--- src/rtl/xor_tester_pkg.sv ---
// Shared types and helpers for the XOR cell self-test sequencer.
package xor_tester_pkg;

  typedef enum logic [2:0] {
    IDLE,
    APPLY,
    SETTLE,
    SAMPLE,
    DONE
  } state_t;

  localparam int unsigned NUM_VEC = 4;
  localparam int unsigned ERR_W   = 8;

  // Expected cell output for vector index v: A = v[1], B = v[0].
  function automatic logic exp_out(input logic [1:0] v);
    return v[1] ^ v[0];
  endfunction

endpackage

--- src/rtl/xor_tester_settle_cnt.sv ---
// Loadable settle down-counter; expired marks the final settle cycle.
module xor_tester_settle_cnt #(
  parameter int unsigned SETTLE_CYCLES = 4
) (
  input  logic clk,
  input  logic rst,
  input  logic load,
  input  logic en,
  output logic expired
);

  logic [7:0] cnt;

  // Load on entry to SETTLE, count down while settling.
  always_ff @(posedge clk) begin
    if (rst) begin
      cnt <= '0;
    end else if (load) begin
      cnt <= 8'(SETTLE_CYCLES);
    end else if (en && (cnt != '0)) begin
      cnt <= cnt - 8'd1;
    end
  end

  assign expired = (cnt == 8'd1);

endmodule

--- src/rtl/xor_cell_tester.sv ---
// Self-test sequencer for the XOR cell: sweeps all four input vectors,
// settles, samples and scores the cell output.
// Optional macro XOR_TESTER_STOP_ON_FAIL_EN: end the run at the first mismatch.
module xor_cell_tester
  import xor_tester_pkg::*;
#(
  parameter int unsigned SETTLE_CYCLES = 4,
  parameter int unsigned SWEEPS        = 1
) (
  input  logic               clk,
  input  logic               rst,
  input  logic               start,
  input  logic               dut_out,
  output logic               dut_a,
  output logic               dut_b,
  output logic               busy,
  output logic               done,
  output logic               pass,
  output logic [ERR_W-1:0]   err_cnt,
  output logic [NUM_VEC-1:0] fail_vec
);

  state_t     state;
  logic [1:0] idx;
  logic [7:0] sweep;
  logic       expired;
  logic       mismatch;
  logic       stop_hit;
  logic       last_vec;
  logic       last_sweep;
  logic [1:0] next_idx;
  logic [ERR_W-1:0] err_inc;

  xor_tester_settle_cnt #(
    .SETTLE_CYCLES(SETTLE_CYCLES)
  ) u_settle (
    .clk    (clk),
    .rst    (rst),
    .load   (state == APPLY),
    .en     (state == SETTLE),
    .expired(expired)
  );

  // Sample scoring and sweep bookkeeping.
  always_comb begin
    mismatch   = (dut_out != exp_out(idx));
    last_vec   = (idx == 2'(NUM_VEC - 1));
    last_sweep = (sweep == 8'(SWEEPS - 1));
    next_idx   = idx + 2'd1;
    err_inc    = (err_cnt == '1) ? err_cnt : err_cnt + 1'b1;
`ifdef XOR_TESTER_STOP_ON_FAIL_EN
    stop_hit   = mismatch;
`else
    stop_hit   = 1'b0;
`endif
  end

  // Sequencer FSM with registered drive, status and result outputs.
  always_ff @(posedge clk) begin
    if (rst) begin
      state    <= IDLE;
      idx      <= '0;
      sweep    <= '0;
      dut_a    <= 1'b0;
      dut_b    <= 1'b0;
      busy     <= 1'b0;
      done     <= 1'b0;
      pass     <= 1'b0;
      err_cnt  <= '0;
      fail_vec <= '0;
    end else begin
      done <= 1'b0;
      case (state)
        IDLE: begin
          if (start) begin
            state    <= APPLY;
            idx      <= '0;
            sweep    <= '0;
            dut_a    <= 1'b0;
            dut_b    <= 1'b0;
            busy     <= 1'b1;
            err_cnt  <= '0;
            fail_vec <= '0;
          end
        end
        APPLY: state <= SETTLE;
        SETTLE: begin
          if (expired) state <= SAMPLE;
        end
        SAMPLE: begin
          if (mismatch) begin
            err_cnt       <= err_inc;
            fail_vec[idx] <= 1'b1;
          end
          // pass folds in this final sample since err_cnt updates on the same edge.
          if (stop_hit || (last_vec && last_sweep)) begin
            state <= DONE;
            busy  <= 1'b0;
            done  <= 1'b1;
            pass  <= !mismatch && (err_cnt == '0);
          end else begin
            if (last_vec) sweep <= sweep + 8'd1;
            idx   <= next_idx;
            dut_a <= next_idx[1];
            dut_b <= next_idx[0];
            state <= APPLY;
          end
        end
        DONE:    state <= IDLE;
        default: state <= IDLE;
      endcase
    end
  end

endmodule

--- config.mk ---
export PLATFORM = ihp-sg13g2
export DESIGN_NAME = xor_cell_tester
export DESIGN_NICKNAME = d
export VERILOG_FILES = /design/src/rtl/xor_tester_pkg.sv /design/src/rtl/xor_tester_settle_cnt.sv /design/src/rtl/xor_cell_tester.sv
export SDC_FILE = /design/constraint.sdc
export NUM_CORES = 1
export LEC_CHECK = 0
export ABC_AREA = 1
export ABC_CLOCK_PERIOD_IN_PS = 2700
export BUFFER_PORTS_ARGS = -buffer_cell sg13g2_buf_2
export CORE_MARGIN = 24
export CORE_UTILIZATION = 40
export DETAILED_ROUTE_END_ITERATION = 6
export PLACE_DENSITY_LB_ADDON = 0.2
export SYNTH_ARGS = -nofsm -noshare
export SYNTH_HDL_FRONTEND = slang
export SYNTH_SLANG_ARGS = --single-unit
--- constraint.sdc ---
create_clock -name clk -period 2.7 [get_ports clk]
set_input_delay 0.135 -clock clk [delete_from_list [all_inputs] [get_ports clk]]
set_output_delay 0.135 -clock clk [all_outputs]
set_load 0.05 [all_outputs]
==> impl_metrics.tcl, run 1 <==
set metrics [dict create \
    syn-cell-area_mm2 0.00348 \
    dp_hpwl_mm 4.49 \
    rsz0062_at_grt "no" \
    critical_path_arrival_ns 1.47 \
    path_common_cell "inv_2" \
    start_util 0.412 \
    slew_headroom 0.847 \
    core_area_mm2 0.00845 \
    antenna_cells 0 \
    timing.hold.ws_ns 0.0636 \
    cap_violations 0 \
    place_congestion 0.487 \
    cts_setup_buffers 0 \
    setup.worst_path.start "state[2]" \
    hold_viol 0 \
    setup_viol 0 \
    die_width_um 141 \
    cp.required_ns 2.81 \
    grt_max_degree 9 \
    yosysSeqAreaShare 0.506 \
    cp_slowest_cell "nor4_1" \
    setup-tns-final_ns 0 \
    antenna_found_initial 0 \
    p_sw_mw 0.247 \
    vias_per_cell 5.26 \
    switching_share 0.210 \
    die_h_um 141 \
    port_buffers 20 \
    wl_metal4_um 63 \
    fin_crit_ns 1.36 \
    grt_pass1_vias 1707 \
    critical_path.max_fanout 7 \
    tapCellCount 0 \
    post-route-drc-count 0 \
    min_period_over_period 0.504 \
    crit_chain "nor4_1, nor2_2, inv_2, nand2_2, nor2b_2, buf_1, inv_2, nor2_1, nor3_2" \
    io_pins 21 \
    area_delta_synth_final_pct 17.5 \
    intPower_mw 0.930 \
    synth_warnings 1 \
    ir_drop_v 0.00421 \
    clockPowerShare 0.215 \
    avgSynthCellArea_um2 14.5 \
    hold_path.class "input pin to flip-flop" \
    track_usage 0.0430 \
    hold_path.startpoint "rst" \
    grt_pass1_wl_mm 9.58 \
    power.share.sequential 0.655 \
    cts_tree "done" \
    cp_num_buf_inv 3 \
    worst_pin_slew_ns 0.384 \
    synth.distinct_cells 27 \
    cts_buffers 9 \
    cts-root-buf "buf_4" \
    reg2reg_from "state[2]" \
    clock_path_buffers 2 \
    clkSinkCount 36 \
    holdBufCountCts 0 \
    p_leak_nw 279 \
    layout.nets 314 \
    wl_metal3_mm 2.75 \
    final_core_utilization 0.485 \
    drv_fanout 0 \
    clk_latency_ns 0.23 \
    firstDrtPassIters 4 \
    worst_setup_path_start_kind "flip-flop" \
    cp_slowest_stage_delay_ns 0.33 \
    cts_resized 0 \
    drive_gt1_frac 0.157 \
    metal2Wirelength_mm 2.93 \
    worstSetupPathType "flip-flop to flip-flop" \
    drtIter0Drc 101 \
    die-area_mm2 0.0200 \
    cp-end-kind "flip-flop" \
    slew_viol_final 0 \
    final_common_cell "inv_1" \
    power.density_mw_per_mm2 288 \
    synth-seq-cells 36 \
    wl_per_cell_um 18.4 \
    finClkSkew_ns 0.00489 \
    cp_top_family "simple AND/OR/NAND/NOR gates" \
    htree_num_levels 3 \
    routed_wl_mm 5.75 \
    detail-route-antenna-nets 0 \
    fmax_ghz 0.734 \
    num_vias 1641 \
    final_cell_mix "37 x inv_1, 36 x dfrbpq_1, 36 x tiehi" \
    combPwrFrac 0.130 \
    synth_cells 241 \
    gr-total-overflow 0 \
    clkTransAtPathRegs_ns 0.04 \
    rows 24 \
    status "complete, no violations" \
]
## cell usage after synthesis (all sizes together)
library cell / number / area (um^2)
a21o: 1 / 12.7
a21oi: 30 / 278
and2: 1 / 9.07
buf: 1 / 7.26
dfrbpq: 36 / 1760
inv: 37 / 216
nand2: 39 / 298
nand2b: 3 / 32.7
nand3: 11 / 99.8
nand3b: 2 / 25.4
nand4: 3 / 32.7
nor2: 35 / 261
nor2b: 6 / 65.3
nor3: 16 / 181
nor4: 3 / 32.7
o21ai: 13 / 118
tiehi: 1 / 7.26
xnor2: 2 / 29.0
xor2: 1 / 14.5
## cell type report
type                            count  area (um^2)
Fill cell                         540         4350
Tie cell                           36          261
Timing Repair Buffer               24          210
Clock inverter                      4         21.8
Multi-Input combinational cell    166         1490
Inverter                           37          216
Sequential cell                    36         1760
Clock buffer                        9          131
## cell families (layout without fill, tap and decap cells)
| family | Yosys count | in the layout | synth area share |
|---|---|---|---|
| AO/OA/AOI/OAI | 44 | 44 | 0.117 |
| XOR/XNOR | 3 | 3 | 0.0125 |
| buffers and inverters | 38 | 74 | 0.0641 |
| flip-flops | 36 | 36 | 0.506 |
| other | 1 | 36 | 0.00208 |
| AND/OR/NAND/NOR | 119 | 119 | 0.298 |
## stage by stage
step,area (um^2),power [mW],instances,setup slack [ns]
2_1_floorplan,3740,0.894,276,1.43
3_3_place_gp,3940,0.931,299,1.32
3_5_place_dp,3940,0.933,299,1.35
4_1_cts,4090,1.19,312,1.34
5_1_grt,4090,1.23,312,1.17
6_report,4090,1.18,312,1.34
## flip-flops by register name, summed over array words and instances (netlist names)
name	flops
err_cnt	8
sweep	8
u_settle.cnt	8
fail_vec	4
state	3
busy	1
done	1
dut_a	1
idx	1
pass	1
## per-layer routing
layer | track usage | share of wire
Metal4 | 0 | 0.011
Metal3 | 0.0741 | 0.48
Metal2 | 0.101 | 0.51
Metal5 | 0 | 0
## power by group through the flow
| stage | Sequential [mW] | Combinational, mW | Clock (mW) |
|---|---|---|---|
| 3_3_place_gp | 0.779 | 0.151 | 0 |
| 5_1_grt | 0.773 | 0.174 | 0.286 |
| 4_1_cts | 0.771 | 0.155 | 0.262 |
| 6_report | 0.771 | 0.153 | 0.253 |
| 3_5_place_dp | 0.779 | 0.154 | 0 |
| 2_1_floorplan | 0.792 | 0.102 | 0 |
## final timing paths
kind,endpoint,slack (ns),cells after the start
worst min register to register,fail_vec[2],0.29,2
worst max-delay path,err_cnt[1],1.34,9
worst min-delay path,state[1],0.06,2
worst max register to register,err_cnt[1],1.34,9
Power figures use the tool's default switching activity.
==> inputs of run 2 (changes only) <==
Settings changed: ABC_AREA 1 to 0, ABC_CLOCK_PERIOD_IN_PS 2700 to 1200.
Clock period 2.7 ns to 1.2 ns, I/O delays scaled along.
==> run 2 against run 1 <==
Compared with the run above:
- global-route usage is 0.11 points higher
- clock skew hardly changed
- area after synthesis is 0.99% higher
- non-clock buffer count is 23 higher
- hold slack worse by 0.050 ns
- cell count is 2.9% lower
- register-to-register slack worse by 1.3 ns
- core utilization is 1.7 points higher
- critical path depth is 4 lower
- critical path type unchanged
==> impl_metrics.tcl, run 2 <==
set metrics [dict create \
    antenna_found_initial 0 \
    r2r_slack_ns 0.06 \
    synth_warnings 1 \
    hold_viol 0 \
    port_buffers 20 \
    final_common_cell "tiehi" \
    power.density_mw_per_mm2 589 \
    drtIter0Drc 119 \
    synth_cells 216 \
    rsz0062_at_grt "yes" \
    synth.distinct_cells 28 \
    die-area_mm2 0.0201 \
    post-route-drc-count 0 \
    fill_cells 531 \
    p_sw_mw 0.448 \
    layout.nets 302 \
    clock_path_buffers 2 \
    final_cell_mix "36 x tiehi, 34 x dfrbpq_1, 24 x nor2_1, 24 x a21oi_1, 24 x buf_1" \
    power.share.sequential 0.669 \
    antenna_cells 0 \
    synth.area.top_cells "dfrbpq_1 50%, a21oi_1 6.2%, nor2_1 5.4%, xnor2_1 4.5%, nor4_1 4.0%" \
    total_power_mw 2.50 \
    yosysTopAreaCellShare 0.501 \
    worst_setup_path_start_kind "flip-flop" \
    post-place-cells 284 \
    grt_max_degree 9 \
    hold_path.class "input pin to flip-flop" \
    cp.required_ns 1.31 \
    reg2reg_from "state[1]" \
    dp_hpwl_mm 4.66 \
    ir_drop_v 0.00376 \
    finClkSkew_ns 0.00536 \
    clk_latency_ns 0.23 \
    slew_viol_final 0 \
    drv_fanout 0 \
    worstSetupPathType "flip-flop to flip-flop" \
    critical_path.max_fanout 7 \
    gr-total-overflow 0 \
    rr_endpoint "sweep[1]" \
    num_vias 1647 \
    yosysSeqAreaShare 0.501 \
    routed_wl_mm 6.27 \
    synthTopCellsByCount "36 x dfrbpq_1, 26 x nor2_1, 24 x a21oi_1" \
    worst_pin_slew_ns 0.271 \
    clkSinkCount 36 \
    fin_crit_ns 1.14 \
    track_usage 0.0442 \
    die_h_um 142 \
    finalWorstSetupSlack_ns 0.0602 \
    fmax_ghz 0.877 \
    place_ws_ns 0.0426 \
    synth-seq-cells 36 \
    cts-root-buf "buf_4" \
    cts_buffers 9 \
    clkTransAtPathRegs_ns 0.04 \
    cap_violations 0 \
    die_width_um 142 \
    reg_top3 "err_cnt (8), sweep (8), u_settle.cnt (8)" \
    min_period_over_period 0.950 \
    grt_pass1_wl_mm 9.66 \
    firstDrtPassIters 4 \
    setup-tns-final_ns 0 \
    place_congestion 0.500 \
    cp-endpoint "sweep[1]" \
    slew_headroom 0.892 \
    io_pins 21 \
    layout.cells.non_filler 303 \
    tapCellCount 0 \
    switching_share 0.179 \
    clockPowerShare 0.242 \
    htree_num_levels 3 \
    status "complete, no violations" \
    wl_per_cell_um 20.7 \
    avgSynthCellArea_um2 16.3 \
    intPower_mw 2.06 \
    yosysMostFrequentCell "dfrbpq_1" \
    grt_pass1_vias 1642 \
    yosys.area.top_type "dfrbpq_1" \
    ff2ff_path_depth 5 \
    synth_ff_type "dfrbpq_1" \
    start_util 0.414 \
    critical_path_arrival_ns 1.24 \
    syn-cell-area_mm2 0.00352 \
    core_area_mm2 0.00849 \
    area_delta_synth_final_pct 20.9 \
    p_leak_nw 274 \
    setup.worst_path.start "state[1]" \
    cts_tree "done" \
    detail-route-antenna-nets 0 \
    vias_per_cell 5.44 \
    rows 24 \
    combPwrFrac 0.089 \
    drive_gt1_frac 0.145 \
    cp-end-kind "flip-flop" \
    setup_viol 0 \
]
==> run 2: layout make-up <==
class                           instances  area, um^2  area share
Sequential cell                        36        1770       0.415
Multi-Input combinational cell        160        1590       0.375
Timing Repair Buffer                   47         414      0.0972
Tie cell                               36         261      0.0614
Clock buffer                           12         152      0.0358
Inverter                                8        43.5      0.0102
Clock inverter                          4        21.8     0.00512
==> run 2: metrics by stage <==
| step | cell area [um^2] | hold WS [ns] | util |
|---|---|---|---|
| final | 4250 | 0.0135 | 0.501 |
| after global routing | 4250 | 0.000455 | 0.501 |
| after CTS | 4180 | 0.00688 | 0.492 |
| after detailed placement | 4000 | 0.255 | 0.472 |
| after global placement | 4000 | 0.254 | 0.472 |
| after floorplan | 3770 | 0.255 | - |
==> run 2: critical path, cell delays in order (launching register included) <==
cell	delay [ns]
dfrbpq_2	0.23
buf_2	0.12
nand4_1	0.14
a221oi_1	0.28
nand4_1	0.17
a21oi_1	0.08
==> run 2: worst min path at each step <==
stage                 endpoint  slack [ns]  cells past startpoint       startpoint
4_1_cts               state[0]       0.007                      2              rst
3_3_place_gp          state[0]        0.25                      2              rst
6_report              state[0]        0.01                      2              rst
2_1_floorplan  u_settle.cnt[7]        0.26                      2  u_settle.cnt[7]
5_1_grt               state[0]      0.0005                      2              rst
3_5_place_dp          state[0]        0.25                      2              rst
==> run 2: timing repair <==
action,4_1_cts,5_1_grt
hold buffers,0,0
resized for setup,0,10
setup buffers,0,3
endpoints found under the setup margin,0,21
==> run 2: cells by family (layout without fill, tap and decap cells) <==
logic type,after synthesis,count (layout),share of synthesized area
flip-flops,36,36,0.501
other,1,36,0.00206
XOR/XNOR,14,14,0.0578
AO/OA/AOI/OAI,38,38,0.103
buffers and inverters,19,71,0.0542
AND/OR/NAND/NOR,108,108,0.282
==> run 2: power by group through the flow <==
stage / Combinational (mW) / Clock, mW / Sequential (mW)
after floorplan: 0.151 / 0 / 1.70
after global placement: 0.216 / 0 / 1.69
after detailed placement: 0.214 / 0 / 1.69
after CTS: 0.217 / 0.625 / 1.67
after global routing: 0.250 / 0.685 / 1.68
final: 0.224 / 0.606 / 1.67
==> run 2: routing by layer <==
layer	wire length [um]	share of wire	GRT usage
Metal2	3310	0.53	0.102
Metal3	2900	0.46	0.0769
Metal4	56	0.0089	0
Metal5	0	0	0
==> inputs of run 3 (changes only) <==
Settings changed: CORE_UTILIZATION 40 to 30.
==> run 3 against run 2 <==
Compared with the run above:
- fmax is 2.4% higher
- register-to-register slack better by 0.03 ns
- design area increased by 1.2%
- combinational power is 7% higher
- clock power shrank 4.5%
- count of clock-buffer cells in the layout fell by 3
- setup slack gained 0.027 ns
- core utilization fell by 11 points
- sequential power hardly changed
- cell count rose by 1.3%
- non-clock buffer count up 7
- sequential share of layout area shrank 0.49 points
- largest cell class unchanged
- largest power group unchanged
==> impl_metrics.tcl, run 3 (same netlist as run 2, synthesis figures left out) <==
set metrics [dict create \
    clkSinkCount 36 \
    tapCellCount 0 \
    wl_metal4_um 78 \
    vias_per_cell 5.46 \
    wl_metal3_mm 2.77 \
    antenna_cells 0 \
    layout.nets 309 \
    p_leak_nw 429 \
    cts-root-buf "buf_4" \
    wl_per_cell_um 21.3 \
    finClkSkew_ns 0.00623 \
    worst_pin_slew_ns 0.226 \
    track_usage 0.0387 \
    hold_path.class "input pin to flip-flop" \
    gr-total-overflow 0 \
    slew_headroom 0.910 \
    clock_path_buffers 2 \
    final_cell_mix "36 x tiehi, 34 x dfrbpq_1, 27 x buf_2" \
    fill_cells 728 \
    final_core_utilization 0.391 \
    hold_viol 0 \
    worst_setup_path_start_kind "flip-flop" \
    rsz0062_at_grt "yes" \
    clk_latency_ns 0.23 \
    critical_path.max_fanout 6 \
    port_buffers 20 \
    num_vias 1677 \
    status "complete, no violations" \
    cts_buffers 9 \
    total_power_mw 2.49 \
    min_period_over_period 0.927 \
    firstDrtPassIters 4 \
    final_common_cell "tiehi" \
    metal2Wirelength_mm 3.69 \
    die_h_um 156 \
    clkTransAtPathRegs_ns 0.04 \
    r2r_slack_ns 0.09 \
    cap_violations 0 \
    dp_hpwl_mm 5.06 \
    timing.hold.ws_ns 0.0831 \
    grt_max_degree 9 \
    post-place-cells 288 \
    place_ws_ns -0.0130 \
    start_util 0.319 \
    post-route-drc-count 0 \
    cp-end-kind "flip-flop" \
    ir_drop_v 0.00627 \
    die-area_mm2 0.0244 \
    cp.required_ns 1.31 \
    routed_wl_mm 6.54 \
    place_congestion 0.504 \
    io_pins 21 \
    die_width_um 156 \
    slew_viol_final 0 \
    power.density_mw_per_mm2 579 \
    rows 27 \
    drv_fanout 0 \
    core_area_mm2 0.0110 \
    detail-route-antenna-nets 0 \
    antenna_found_initial 0 \
    fmax_ghz 0.899 \
    drtIter0Drc 67 \
    cts_tree "done" \
    worstSetupPathType "flip-flop to flip-flop" \
    grt_pass1_vias 1694 \
    area_delta_synth_final_pct 22.4 \
    fin_crit_ns 1.11 \
    layout.cells.non_filler 307 \
    setup_viol 0 \
    drive_gt1_frac 0.160 \
    htree_num_levels 3 \
    critical_path_arrival_ns 1.23 \
    finalWorstSetupSlack_ns 0.0874 \
    grt_pass1_wl_mm 10.4 \
    reg_top3 "err_cnt (8), sweep (8), u_settle.cnt (8)" \
]
## run 3: worst paths after layout
kind | start | endpoint | cells past startpoint
worst max-delay path | state[1] | u_settle.cnt[3] | 6
worst min-delay path | rst | idx[0] | 3
worst max register to register | state[1] | u_settle.cnt[3] | 6
worst min register to register | u_settle.cnt[7] | u_settle.cnt[7] | 2
## run 3: power breakdown
part	total (mW)	internal, mW	switching [mW]
logic	0.240	0.0966	0.143
registers	1.67	1.66	0.0163
clock network	0.579	0.285	0.294
## run 3: final cells by class
cell class | count | area [um^2] | share of cell area
Clock buffer | 9 | 131 | 0.0303
Clock inverter | 4 | 21.8 | 0.00506
Inverter | 8 | 43.5 | 0.0101
Multi-Input combinational cell | 160 | 1590 | 0.370
Sequential cell | 36 | 1770 | 0.410
Tie cell | 36 | 261 | 0.0607
Timing Repair Buffer | 54 | 490 | 0.114
## run 3: worst max-delay path, cell delays in order, from the launching register on
cell      delay, ns
dfrbpq_1       0.24
buf_1          0.16
nand3b_1       0.13
buf_4          0.12
nor4_1         0.17
xnor2_1        0.13
nor2_1         0.05
## run 3: stage by stage
step | setup TNS [ns] | instance area, um^2
3_3_place_gp | 0 | 4030
4_1_cts | 0 | 4190
6_report | 0 | 4310
2_1_floorplan | -0.176 | 3770
5_1_grt | -0.0177 | 4310
3_5_place_dp | -0.0282 | 4030
## run 3: per-layer routing
layer | global-route usage | share of wire
Metal5 | 0 | 0
Metal4 | 0 | 0.012
Metal3 | 0.0609 | 0.42
Metal2 | 0.0978 | 0.56
## run 3: timing repair
action,4_1_cts,5_1_grt
resized for setup,1,13
hold buffers,0,2
setup buffers,0,4
pin swaps,1,8
endpoints found under the setup margin,6,19
hold endpoints to repair,0,2
